**config.mk**
```make
export PLATFORM = ihp-sg13g2
export DESIGN_NAME = mult_div_unit
export DESIGN_NICKNAME = d
export VERILOG_FILES = /design/src/rtl/mult_div_unit.sv
export SDC_FILE = /design/constraint.sdc
export NUM_CORES = 1
export LEC_CHECK = 0
export ABC_CLOCK_PERIOD_IN_PS = 4000
export BUFFER_PORTS_ARGS = -buffer_cell sg13g2_buf_2
export CORE_MARGIN = 17
export CORE_UTILIZATION = 42
export DETAILED_ROUTE_END_ITERATION = 12
export GPL_TIMING_DRIVEN = 0
export PLACE_DENSITY = 0.64
export SYNTH_ARGS = -nofsm -noshare
export SYNTH_HDL_FRONTEND = slang
export SYNTH_SLANG_ARGS = --single-unit
```
**constraint.sdc**
```tcl
create_clock -name clock -period 4 [get_ports clock]
set_clock_uncertainty 0.15 [all_clocks]
set_input_delay 0.2 -clock clock [delete_from_list [all_inputs] [get_ports clock]]
set_output_delay 0.2 -clock clock [all_outputs]
set_load 0.01 [all_outputs]
```
**src/rtl/mult_div_unit.sv**
```systemverilog
// Multicycle MULT/MULTU/DIV/DIVU unit with architectural HI/LO registers.
// Shift-add multiply and restoring divide, one bit per cycle on shared registers.
module mult_div_unit (
  input  logic        clock,
  input  logic        reset,
  input  logic        start,
  input  logic [1:0]  op,
  input  logic [31:0] a,
  input  logic [31:0] b,
  output logic        busy,
  output logic        done,
  output logic        div_by_zero,
  output logic [31:0] hi,
  output logic [31:0] lo
);

  localparam logic [1:0] S_IDLE = 2'd0;
  localparam logic [1:0] S_CALC = 2'd1;
  localparam logic [1:0] S_FIX  = 2'd2;
  localparam logic [1:0] S_DONE = 2'd3;

  logic [1:0]  state;
  logic        op_div;
  logic        neg_res;
  logic        neg_rem;
  logic [4:0]  count;
  // acc_hi/acc_lo: product for multiply, {remainder, quotient} for divide
  logic [31:0] acc_hi;
  logic [31:0] acc_lo;
  logic [31:0] opnd;

  logic        in_signed;
  logic [31:0] a_mag;
  logic [31:0] b_mag;
  logic [32:0] mul_sum;
  logic [32:0] rem_sh;
  logic        fits;
  logic [31:0] rem_sub;
  logic [63:0] prod_fix;
  logic [31:0] quo_fix;
  logic [31:0] rem_fix;

  always_comb begin
    in_signed = ~op[0];
    a_mag     = (in_signed && a[31]) ? (~a + 32'd1) : a;
    b_mag     = (in_signed && b[31]) ? (~b + 32'd1) : b;

    mul_sum   = {1'b0, acc_hi} + {1'b0, (acc_lo[0] ? opnd : 32'd0)};

    rem_sh    = {acc_hi, acc_lo[31]};
    fits      = (rem_sh >= {1'b0, opnd});
    rem_sub   = rem_sh[31:0] - opnd;

    prod_fix  = neg_res ? (~{acc_hi, acc_lo} + 64'd1) : {acc_hi, acc_lo};
    quo_fix   = neg_res ? (~acc_lo + 32'd1) : acc_lo;
    rem_fix   = neg_rem ? (~acc_hi + 32'd1) : acc_hi;
  end

  assign busy = (state == S_CALC) || (state == S_FIX);
  assign done = (state == S_DONE);

  always_ff @(posedge clock) begin
    if (reset) begin
      state       <= S_IDLE;
      op_div      <= 1'b0;
      neg_res     <= 1'b0;
      neg_rem     <= 1'b0;
      count       <= '0;
      acc_hi      <= '0;
      acc_lo      <= '0;
      opnd        <= '0;
      div_by_zero <= 1'b0;
      hi          <= '0;
      lo          <= '0;
    end else begin
      case (state)
        S_IDLE: begin
          if (start) begin
            op_div      <= op[1];
            count       <= '0;
            acc_hi      <= '0;
            neg_res     <= in_signed && (a[31] ^ b[31]);
            neg_rem     <= in_signed && op[1] && a[31];
            div_by_zero <= op[1] && (b == 32'd0);
            if (op[1]) begin
              acc_lo <= a_mag;
              opnd   <= b_mag;
            end else begin
              acc_lo <= b_mag;
              opnd   <= a_mag;
            end
            state <= (op[1] && (b == 32'd0)) ? S_DONE : S_CALC;
          end
        end
        S_CALC: begin
          if (op_div) begin
            acc_hi <= fits ? rem_sub : rem_sh[31:0];
            acc_lo <= {acc_lo[30:0], fits};
          end else begin
            {acc_hi, acc_lo} <= {mul_sum, acc_lo[31:1]};
          end
          count <= count + 5'd1;
          if (count == 5'd31) state <= S_FIX;
        end
        S_FIX: begin
          if (op_div) begin
            hi <= rem_fix;
            lo <= quo_fix;
          end else begin
            {hi, lo} <= prod_fix;
          end
          state <= S_DONE;
        end
        default: state <= S_IDLE;
      endcase
    end
  end

endmodule

```
==> results of run 1 <==
## worst max path at each step
stage / from / endpoint / slack [ns] / depth (start not counted)
global route: opnd[1] / acc_lo[0] / 0.05 / 22
global placement: opnd[1] / acc_lo[0] / 0.77 / 20
floorplan: acc_lo[1] / hi[3] / 1.41 / 18
finish: opnd[1] / acc_lo[0] / 0.24 / 22
detailed placement: acc_lo[0] / acc_hi[11] / -0.23 / 22
CTS: acc_lo[0] / acc_hi[11] / 0.08 / 22
## metrics by stage
stage,hold WS [ns],instance area [um2],std cells
CTS,0.0193,33500,2773
global placement,0.120,30800,2557
global route,0.0383,33500,2773
detailed placement,0.125,31900,2709
finish,0.0441,33500,2773
floorplan,0.134,29700,2434
## final cells by class
cell class,count,area (um2)
multi-input cells,1743,17400
plain buffers,271,2190
fillers,4109,33200
tie cells,171,1240
inverters,78,428
clock buffers,49,1500
flip-flops and latches,171,8380
clock inverters,11,59.9
repair buffers,279,2300
## critical path, stage by stage (launching register included)
cell and delay (ns):
sg13g2_dfrbpq_1 0.17, sg13g2_buf_4 0.08, sg13g2_buf_1 0.18, sg13g2_nand2b_1 0.16
sg13g2_a221oi_1 0.23, sg13g2_o21ai_1 0.19, sg13g2_nor2_1 0.20, sg13g2_o21ai_1 0.22
sg13g2_a221oi_1 0.32, sg13g2_o21ai_1 0.13, sg13g2_buf_2 0.13, sg13g2_o21ai_1 0.10
sg13g2_buf_4 0.14, sg13g2_a221oi_1 0.07, sg13g2_a21o_1 0.13, sg13g2_buf_2 0.09
sg13g2_or2_1 0.10, sg13g2_buf_2 0.08, sg13g2_buf_4 0.10, sg13g2_buf_1 0.23
sg13g2_a221oi_1 0.26, sg13g2_nand2_1 0.10, sg13g2_a21oi_1 0.08
## cells in the mapped netlist, drive strengths merged
master / count
a22oi: 59
and4: 3
nand2b: 46
nor2: 293
a21oi: 216
nand4: 16
inv: 78
a21o: 21
or3: 4
and2: 43
dfrbpq: 171
xor2: 57
o21ai: 240
nand3: 44
buf: 271
a221oi: 31
tiehi: 1
nor4: 30
or2: 33
or4: 5
nor3: 80
and3: 5
nand2: 221
mux2: 63
nor2b: 44
nand3b: 15
xnor2: 174
## sequential cells by signal, summed over array words and instances, names as in the netlist
register,flops
count,5
neg_rem,1
op_div,1
lo,32
hi,32
state,2
neg_res,1
acc_lo,32
opnd,32
acc_hi,32
div_by_zero,1
## per-layer routing
layer	wire length, um	vias up	part of all wire, %
Metal5	401	-	0.47
Metal2	39100	7987	46
Metal1	-	8547	-
Metal3	38800	845	46
Metal4	6320	24	7.5
## kinds of logic after synthesis
| kind of cell | Yosys count | synth area share [%] |
|---|---|---|
| muxes | 63 | 4.02 |
| buffers and inverters | 349 | 9.19 |
| xor gates and xnor gates | 231 | 11.8 |
| and+or+nand+nor | 882 | 26.1 |
| other | 1 | 0.0255 |
| AOI/OAI and AO/OA | 567 | 19.4 |
| DFF | 171 | 29.5 |
## repair_timing
action | 4_1_cts | 5_1_grt
endpoints found under the setup margin | 13 | 13
hold buffers | 4 | 0
gates resized for setup | 4 | 4
setup buffers | 0 | 0
endpoints found under the hold margin | 4 | 0
## power by group
group	total, W	switching (W)	internal (W)
Combinational	0.00106	0.000671	0.000386
Clock	0.00182	0.000622	0.00120
Sequential	0.00241	0.0000110	0.00240
## layout by cell type (no fill, tap or decap), drive strengths merged
cell type / Yosys / layout
buf: 271 / 595
nor2: 293 / 293
o21ai: 240 / 240
nand2: 221 / 221
a21oi: 216 / 216
xnor2: 174 / 174
dfrbpq: 171 / 171
tiehi: 1 / 171
inv: 78 / 89
nor3: 80 / 80
mux2: 63 / 63
a22oi: 59 / 59
xor2: 57 / 57
nand2b: 46 / 46
nand3: 44 / 44
nor2b: 44 / 44
and2: 43 / 43
or2: 33 / 33
a221oi: 31 / 31
nor4: 30 / 30
a21o: 21 / 21
nand4: 16 / 16
nand3b: 15 / 15
or4: 5 / 5
and3: 5 / 5
or3: 4 / 4
dlygate4sd3: 0 / 4
and4: 3 / 3
==> qor_table.md, run 1 <==
| Step | Metric | Value |
|:---|:---|:---|
| setup path | RR Startpoint | opnd[1] |
| power | Leakage Power | 2210 nW |
| layout | Share of final-layout standard cells stronger than drive strength 1 | 9.12% |
| global routing | Fraction of Metal4 tracks used by global routing | 0.523% |
| drt | DRT Wirelength | 84700 um |
| layout | Fin nets | 2833 |
| setup path | Category of the most critical setup path | flop to flop |
| hold path | Worst hold stages | 4 |
| layout | Layout Utilization | 50.2% |
| drt | Vias per std cell | 6.28 |
| sta | Final number of hold-violating endpoints | 0 |
| setup path | CP max FO | 8 |
| clocking | Cts bufs inserted | 49 |
| setup path | Worst Path Required | 4.10 ns |
| setup path | Kind of capture point of the worst setup path | flop |
| clocking | Clock sink count | 171 |
| power | Total power after layout | 0.00529 W |
| sta | Pins over their fanout limit | 1 |
| sta | Final number of setup-violating endpoints | 0 |
| setup path | Reg2Reg Depth | 22 |
| status | Outcome | complete, but fails checks |
| setup path | Kind of start point of the critical path | flop |
| drt | Remaining routing DRC violations | 0 |
| sta | Period Utilization, post-route | 94.1% |
| sta | Fin crit period | 3.76 ns |
| floorplanning | Floorplan row count | 68 |
| placement | RePlAce Congestion | 0.570 |
| layout | Area added between synthesis and finish | 17.9% |
| clocking | H-tree Lvls | 5 |
| clocking | Clock tree from TritonCTS | built |
| layout | Antenna diode count | 0 |
| placement | Pre-CTS WS | -0.226 ns |
| hold path | Min-delay worst type | primary input to flop |
| status | Violated checks | max-fanout violations |
| floorplanning | Floorplan die area | 86600 um2 |
| hold path | Hold Crit Endpoint | opnd[0] |
| logic synthesis | Post-synthesis cell type count | 38 |
| global routing | Global-route usage over all layers | 12.7% |
| global routing | Initial antenna violation count | 0 |
| floorplanning | Number of tap instances | 0 |
| run | Max cap viols | 0 |
| logic synthesis | Post-synth top area cell | sg13g2_dfrbpq_1 |
| sta | Final max-slew violation count | 0 |
| sta | Transition time of the tightest slew-check pin | 0.463 ns |
| global routing | Busiest metal layer after global routing | Metal2 |
| placement | Detailed placement HPWL | 69700 um |
| logic synthesis | Synthesized area | 28400 um2 |
| logic synthesis | Synthesized area per cell | 12.6 um2 |
| global routing | GRT overflow | 0 |
| placement | Port bufs | 123 |
| clocking | Root cell of the clock tree | sg13g2_buf_8 |
| global routing | GR Util Metal3 | 21.2% |
| drt | Number of nets still failing antenna checks after routing | 0 |
| sta | Final worst slack | 0.237 ns |
| drt | Count of TritonRoute iterations in the first routing pass | 5 |
| floorplanning | Placeable Area | 66700 um2 |
| logic synthesis | Cell types with the largest area share after synthesis | sg13g2_dfrbpq_1 (29%), sg13g2_xnor2_1 (8.9%), sg13g2_o21ai_1 (7.7%) |
| logic synthesis | Number of synthesized register bits | 171 |
| sta | RSZ-0062 raised after global routing | no |
| drt | DR WL/cell | 30.5 um |
| drt | Detailed Route Iter0 Violations | 1413 |
| logic synthesis | Cells after Synth | 2264 |
| clocking | Clock Pin Slew Worst Setup and Hold Paths | 0.03 ns |
| global routing | Metal2 capacity usage during global routing | 29.8% |
| drt | Total via count after detailed routing | 17403 |
| sta | Maximum clock frequency | 266 MHz |
| power | Maximum VDD drop | 6220 uV |
| sta | Accumulated negative setup slack | 0 ns |
| setup path | Worst r2r dst | acc_lo[0] |
| power | Power per cell area | 158 nW/um2 |
| global routing | Pin count of the biggest net entering global routing | 17 |
| global routing | Number of global-route vias before repair | 16890 |
| clocking | Clock latency on the worst-skew pair | 0.39 ns |
| setup path | Worst reg2reg setup slack | 0.24 ns |
| global routing | Global-route wire length before repair | 125000 um |
| floorplanning | Initial cell density of the core | 42.6% |
| floorplanning | Number of I/O pins | 136 |
| floorplanning | X dimension of the die | 294 um |
| logic synthesis | Portion of the post-synthesis area used by sequential elements | 29.5% |
| clocking | Deepest clock path buffer count | 3 |
| logic synthesis | Count of yosys warnings during synthesis | 1 |
| hold path | Startpoint of the lowest-slack hold path | b[0] |
| floorplanning | DIE HEIGHT | 294 um |
| logic synthesis | Fraction of synthesized cell area taken by the top area cell type | 29.5% |
| setup path | Critical Path AT | 3.86 ns |
| sta | Headroom to the max-slew limit | 81.5% |
Power figures use the tool's default switching activity.
==> inputs of run 2 (changes only) <==
Settings changed: CORE_ASPECT_RATIO set to 0.5.
==> qor_table.md, run 2 (synthesis gave the netlist of run 1 again) <==
| Step | Metric | Value |
|:---|:---|:---|
| status | Outcome | complete, but fails checks |
| status | Violated checks | max-fanout violations |
| placement | Detailed placement HPWL | 72600 um |
| sta | Headroom to the max-slew limit | 82.3% |
| layout | Fin nets | 2829 |
| sta | Maximum clock frequency | 260 MHz |
| drt | Count of TritonRoute iterations in the first routing pass | 5 |
| setup path | CP most frequent cell | sg13g2_buf_1 |
| setup path | Kind of capture point of the worst setup path | flop |
| clocking | Clock latency on the worst-skew pair | 0.30 ns |
| floorplanning | Number of I/O pins | 136 |
| power | Clock network fraction of design power | 41.9% |
| clocking | CTS hold repair buffers | 0 |
| global routing | Number of global-route vias before repair | 16837 |
| power | Register share of total power | 40.2% |
| layout | Highest-count cells in the layout ignoring fill and taps | sg13g2_buf_1 (365), sg13g2_nor2_1 (292), sg13g2_o21ai_1 (240), sg13g2_nand2_1 (220), sg13g2_a21oi_1 (213) |
| placement | RePlAce Congestion | 0.516 |
| power | Power per cell area | 175 nW/um2 |
| drt | Number of nets still failing antenna checks after routing | 0 |
| setup path | CP max FO | 8 |
| sta | Fin crit period | 3.85 ns |
| power | Cell internal power dissipation | 0.00457 W |
| setup path | Cell depth of the worst setup path | 22 |
| sta | Accumulated negative setup slack | 0 ns |
| clocking | H-tree Lvls | 5 |
| drt | Detailed Route Iter0 Violations | 1280 |
| drt | Metal4 routed WL | 6120 um |
| global routing | Pin count of the biggest net entering global routing | 17 |
| drt | Remaining routing DRC violations | 0 |
| floorplanning | X dimension of the die | 402 um |
| layout | Area added between synthesis and finish | 20.2% |
| floorplanning | Floorplan die area | 87600 um2 |
| global routing | Global-route wire length before repair | 128000 um |
| placement | Pre-CTS WS | -0.260 ns |
| layout | Most common cell after layout, fill and taps aside | sg13g2_buf_1 |
| setup path | Cell type of the slowest stage on the worst timing path | sg13g2_buf_1 |
| layout | Antenna diode count | 0 |
| sta | RSZ-0062 raised after global routing | no |
| clocking | Clock sink count | 171 |
| global routing | GRT overflow | 0 |
| floorplanning | Number of tap instances | 0 |
| sta | Final number of setup-violating endpoints | 0 |
| setup path | Critical path buffer and inverter count | 17 |
| sta | Period Utilization, post-route | 96.3% |
| setup path | Critical Path AT | 3.87 ns |
| run | Max cap viols | 0 |
| floorplanning | Initial cell density of the core | 42.6% |
| sta | Pins over their fanout limit | 1 |
| power | Switching power total | 0.00142 W |
| setup path | Worst Path Required | 4.02 ns |
| sta | Transition time of the tightest slew-check pin | 0.445 ns |
| power | Maximum VDD drop | 14100 uV |
| layout | Number of filler cells placed in the layout | 4107 |
| setup path | Category of the most critical setup path | flop to flop |
| setup path | Peak per-stage delay on the critical path | 0.22 ns |
| global routing | Initial antenna violation count | 0 |
| drt | DRT Wirelength | 88400 um |
| global routing | Global-route usage over all layers | 12.9% |
| setup path | Reg2Reg Depth | 22 |
| setup path | Cell class contributing the biggest share of worst-path delay | buffers and inverters |
| clocking | Clock tree from TritonCTS | built |
| sta | Final number of hold-violating endpoints | 0 |
| layout | Share of final-layout standard cells stronger than drive strength 1 | 9.10% |
| sta | Final worst slack | 0.149 ns |
| clocking | Root cell of the clock tree | sg13g2_buf_16 |
| hold path | Min-delay worst type | primary input to flop |
| setup path | Critical Path, Cell by Cell | buf_4 -> buf_1 -> buf_1 -> buf_2 -> buf_1 -> buf_1 -> buf_2 -> buf_2 -> buf_2 -> buf_2 -> buf_1 -> buf_1 -> buf_2 -> buf_1 -> buf_2 -> buf_1 -> buf_4 -> nand2_1 -> xnor2_1 -> xnor2_1 -> a22oi_1 -> o21ai_1 |
| setup path | Kind of start point of the critical path | flop |
| drt | Routed wire length on Metal3 | 41600 um |
| placement | Port bufs | 123 |
| floorplanning | DIE HEIGHT | 218 um |
| clocking | Clock Pin Slew Worst Setup and Hold Paths | 0.02 ns |
| floorplanning | Placeable Area | 66700 um2 |
| clocking | Deepest clock path buffer count | 3 |
| drt | Vias per std cell | 6.31 |
| clocking | Number of post-CTS setup repair buffers | 0 |
| drt | Sum of routed wire segments on Metal2 | 39900 um |
| floorplanning | Floorplan row count | 48 |
| drt | DR WL/cell | 31.9 um |
| power | Leakage Power | 2180 nW |
| sta | Final max-slew violation count | 0 |
| hold path | Worst hold stages | 3 |
| clocking | Cts bufs inserted | 49 |
| setup path | Worst reg2reg setup slack | 0.15 ns |
| power | Comb pwr share | 17.8% |
| power | Switching share of total power | 23.8% |
| drt | Total via count after detailed routing | 17478 |
## run 2: cell count changes in the layout (fill, tap and decap cells not counted), sizes merged
cell / before / now
dlygate4sd3: 4 / 0
## run 2: layer usage
metal / vias up / track usage (%) / part of all wire (%)
Metal3: 809 / 22.5 / 47
Metal4: 58 / 0.794 / 6.9
Metal5: - / 0.160 / 0.90
Metal1: 8526 / - / -
Metal2: 8085 / 28.6 / 45
## run 2: worst reg2reg max path, delay by kind of cell (launching register included)
| kind | cells | stage delay [ns] |
|---|---|---|
| AOI/OAI and AO/OA | 2 | 0.16 |
| xor gates and xnor gates | 2 | 0.22 |
| buffers and inverters | 17 | 2.95 |
| DFF | 1 | 0.17 |
| and+or+nand+nor | 1 | 0.09 |
## run 2: power by group through the flow
stage | Sequential, W | Combinational, W | Clock, W
final | 0.00241 | 0.00107 | 0.00251
after global routing | 0.00242 | 0.00115 | 0.00260
after CTS | 0.00241 | 0.00104 | 0.00252
after detailed placement | 0.00243 | 0.00103 | 0
after global placement | 0.00243 | 0.000964 | 0
after floorplan | 0.00242 | 0.000687 | 0
## run 2: cell type report
class                      count  area (um2)  area share, %
clock buffer                  49        2220           6.50
multi-input combinational   1743       17400           51.0
sequential                   171        8380           24.5
clock inverter                11        59.9          0.175
timing repair buffer         275        2240           6.54
inverter                      78         428           1.25
tie                          171        1240           3.63
buffer                       271        2190           6.39
## run 2: final timing paths
kind             start    endpoint
min reg2reg     hi[19]      hi[19]
min              start    state[0]
max reg2reg  acc_lo[0]  acc_hi[12]
max          acc_lo[0]  acc_hi[12]
## run 2: through the flow
stage                     hold slack (ns)  cells  utilization (%)  total power [W]  area (um2)
after global routing               0.0670   2769             51.3          0.00616       34200
after global placement              0.122   2557             46.1          0.00339       30800
after CTS                          0.0327   2769             51.2          0.00597       34200
after floorplan                     0.134   2434                -          0.00311       29700
after detailed placement            0.125   2709             47.8          0.00346       31900
final                              0.0708   2769             51.3          0.00599       34200
## run 2: what timing repair did
item / CTS / global route
gates resized for setup: 4 / 4
pin swaps: 0 / 0
endpoints found under the setup margin: 13 / 14
==> inputs of run 3 (changes only) <==
Settings changed: PLACE_DENSITY 0.64 to not set.
==> qor_table.md, run 3 (synthesis gave the netlist of run 1 again) <==
| Step | Metric | Value |
|:---|:---|:---|
| status | Outcome | complete, but fails checks |
| status | Violated checks | max-fanout violations |
| setup path | Critical Path AT | 3.77 ns |
| sta | Maximum clock frequency | 265 MHz |
| setup path | Critical Path, Cell by Cell | buf_4 -> buf_1 -> buf_1 -> buf_2 -> buf_2 -> buf_1 -> buf_2 -> buf_2 -> buf_2 -> buf_2 -> buf_2 -> buf_1 -> buf_1 -> buf_1 -> buf_2 -> buf_1 -> buf_2 -> nand3_1 -> a21oi_1 -> nand2b_1 -> a22oi_1 -> o21ai_1 |
| layout | Most common cell after layout, fill and taps aside | sg13g2_buf_1 |
| drt | DR WL/cell | 31.6 um |
| sta | Worst hold slack | 0.0510 ns |
| drt | Number of nets still failing antenna checks after routing | 0 |
| layout | Layout Utilization | 51.2% |
| placement | RePlAce Congestion | 0.498 |
| floorplanning | Placeable Area | 66700 um2 |
| sta | Fin crit period | 3.78 ns |
| floorplanning | Initial cell density of the core | 42.6% |
| setup path | CP most frequent cell | sg13g2_buf_2 |
| drt | Detailed Route Iter0 Violations | 1476 |
| drt | Metal4 routed WL | 7240 um |
| sta | Period Utilization, post-route | 94.5% |
| setup path | Reg2Reg Depth | 22 |
| layout | Fin nets | 2829 |
| floorplanning | DIE HEIGHT | 218 um |
| sta | RSZ-0062 raised after global routing | no |
| drt | Vias per std cell | 6.28 |
| global routing | GRT overflow | 0 |
| layout | Antenna diode count | 0 |
| clocking | Clock tree from TritonCTS | built |
| setup path | End point of the critical path | acc_hi[11] |
| sta | Headroom to the max-slew limit | 79.4% |
| global routing | Initial antenna violation count | 0 |
| floorplanning | Floorplan die area | 87600 um2 |
| placement | Detailed placement HPWL | 71800 um |
| sta | Final number of hold-violating endpoints | 0 |
| setup path | Cell type of the slowest stage on the worst timing path | sg13g2_buf_2 |
| layout | Share of final-layout standard cells stronger than drive strength 1 | 9.14% |
| clocking | Clock latency on the worst-skew pair | 0.30 ns |
| hold path | Min-delay worst type | primary input to flop |
| clocking | Root cell of the clock tree | sg13g2_buf_16 |
| clocking | Clock sink count | 171 |
| placement | DP Area | 31900 um2 |
| floorplanning | Floorplan row count | 48 |
| sta | Transition time of the tightest slew-check pin | 0.517 ns |
| floorplanning | Number of I/O pins | 136 |
| power | Leakage Power | 2190 nW |
| setup path | Worst reg2reg setup slack | 0.22 ns |
| drt | Sum of routed wire segments on Metal2 | 38900 um |
| sta | Pins over their fanout limit | 1 |
| sta | Final max-slew violation count | 0 |
| clocking | CTS hold repair buffers | 0 |
| clocking | Clock Pin Slew Worst Setup and Hold Paths | 0.02 ns |
| drt | Count of TritonRoute iterations in the first routing pass | 5 |
| setup path | Worst r2r dst | acc_hi[11] |
| sta | Final number of setup-violating endpoints | 0 |
| clocking | Deepest clock path buffer count | 3 |
| drt | Routed wire length on Metal3 | 40200 um |
| drt | Remaining routing DRC violations | 0 |
| clocking | Cts bufs inserted | 49 |
| floorplanning | X dimension of the die | 402 um |
| drt | DRT Wirelength | 87400 um |
| layout | Highest-count cells in the layout ignoring fill and taps | sg13g2_buf_1 (364), sg13g2_nor2_1 (292), sg13g2_o21ai_1 (240), sg13g2_nand2_1 (220), sg13g2_a21oi_1 (213) |
| setup path | Kind of capture point of the worst setup path | flop |
| drt | Total via count after detailed routing | 17389 |
| run | Max cap viols | 0 |
| clocking | H-tree Lvls | 5 |
| setup path | Worst Path Required | 4.00 ns |
| global routing | Global-route usage over all layers | 12.7% |
| floorplanning | Number of tap instances | 0 |
| setup path | Peak per-stage delay on the critical path | 0.23 ns |
| layout | Area of all placed cells without fillers | 34200 um2 |
| setup path | Kind of start point of the critical path | flop |
| placement | Port bufs | 123 |
| global routing | Pin count of the biggest net entering global routing | 17 |
| setup path | RR Startpoint | acc_lo[0] |
| setup path | CP max FO | 8 |
| layout | Area added between synthesis and finish | 20.2% |
| global routing | Global-route wire length before repair | 127000 um |
| power | Maximum VDD drop | 3100 uV |
| global routing | Number of global-route vias before repair | 16987 |
| setup path | Category of the most critical setup path | flop to flop |
| setup path | Launch point of the critical path | acc_lo[0] |
| power | Power per cell area | 175 nW/um2 |
-- run 3: area by class of cell --
cell class | instances | area, um2
clock inverter | 11 | 59.9
fill | 4040 | 32500
timing repair buffer | 275 | 2230
clock buffer | 49 | 2220
sequential | 171 | 8380
tie | 171 | 1240
buffer | 271 | 2190
multi-input combinational | 1743 | 17400
inverter | 78 | 428
-- run 3: per-layer routing --
metal	vias up	global-route usage, %	share of wire [%]
Metal5	-	0.335	1.2
Metal3	943	21.9	46
Metal4	53	0.631	8.3
Metal2	7873	28.6	45
Metal1	8520	-	-
-- run 3: per-stage QoR --
step           power [W]  cells  setup slack (ns)  setup TNS, ns
2_1_floorplan    0.00311   2434              1.41              0
3_3_place_gp     0.00339   2557             0.808              0
3_5_place_dp     0.00346   2709            -0.269          -2.18
4_1_cts          0.00598   2769            0.0510              0
5_1_grt          0.00618   2769            0.0666              0
6_report         0.00599   2769             0.222              0
-- run 3: where the power goes --
part | switching [W] | total (W) | internal [W]
clock network | 0.000735 | 0.00252 | 0.00178
registers | 0.0000115 | 0.00241 | 0.00240
logic | 0.000674 | 0.00106 | 0.000384
-- run 3: worst min path at each step --
stage / start / end / slack, ns / cells after the start
global route: b[30] / div_by_zero / 0.06 / 4
floorplan: neg_rem / neg_rem / 0.13 / 2
CTS: start / state[0] / 0.02 / 3
detailed placement: hi[24] / hi[24] / 0.13 / 2
finish: b[30] / div_by_zero / 0.05 / 4
global placement: hi[11] / hi[11] / 0.12 / 2
-- run 3: critical path: cells and delay by family (launching register included) --
| kind | cells | cell delay [ns] |
|---|---|---|
| buffers and inverters | 17 | 2.82 |
| AND/OR/NAND/NOR | 2 | 0.20 |
| AO/OA/AOI/OAI | 3 | 0.30 |
| flip-flops | 1 | 0.17 |
-- run 3: timing repair --
item | in CTS | in global routing
setup buffers | 0 | 0
endpoints found under the setup margin | 13 | 13
endpoints found under the hold margin | 0 | 0
resized for setup | 4 | 4
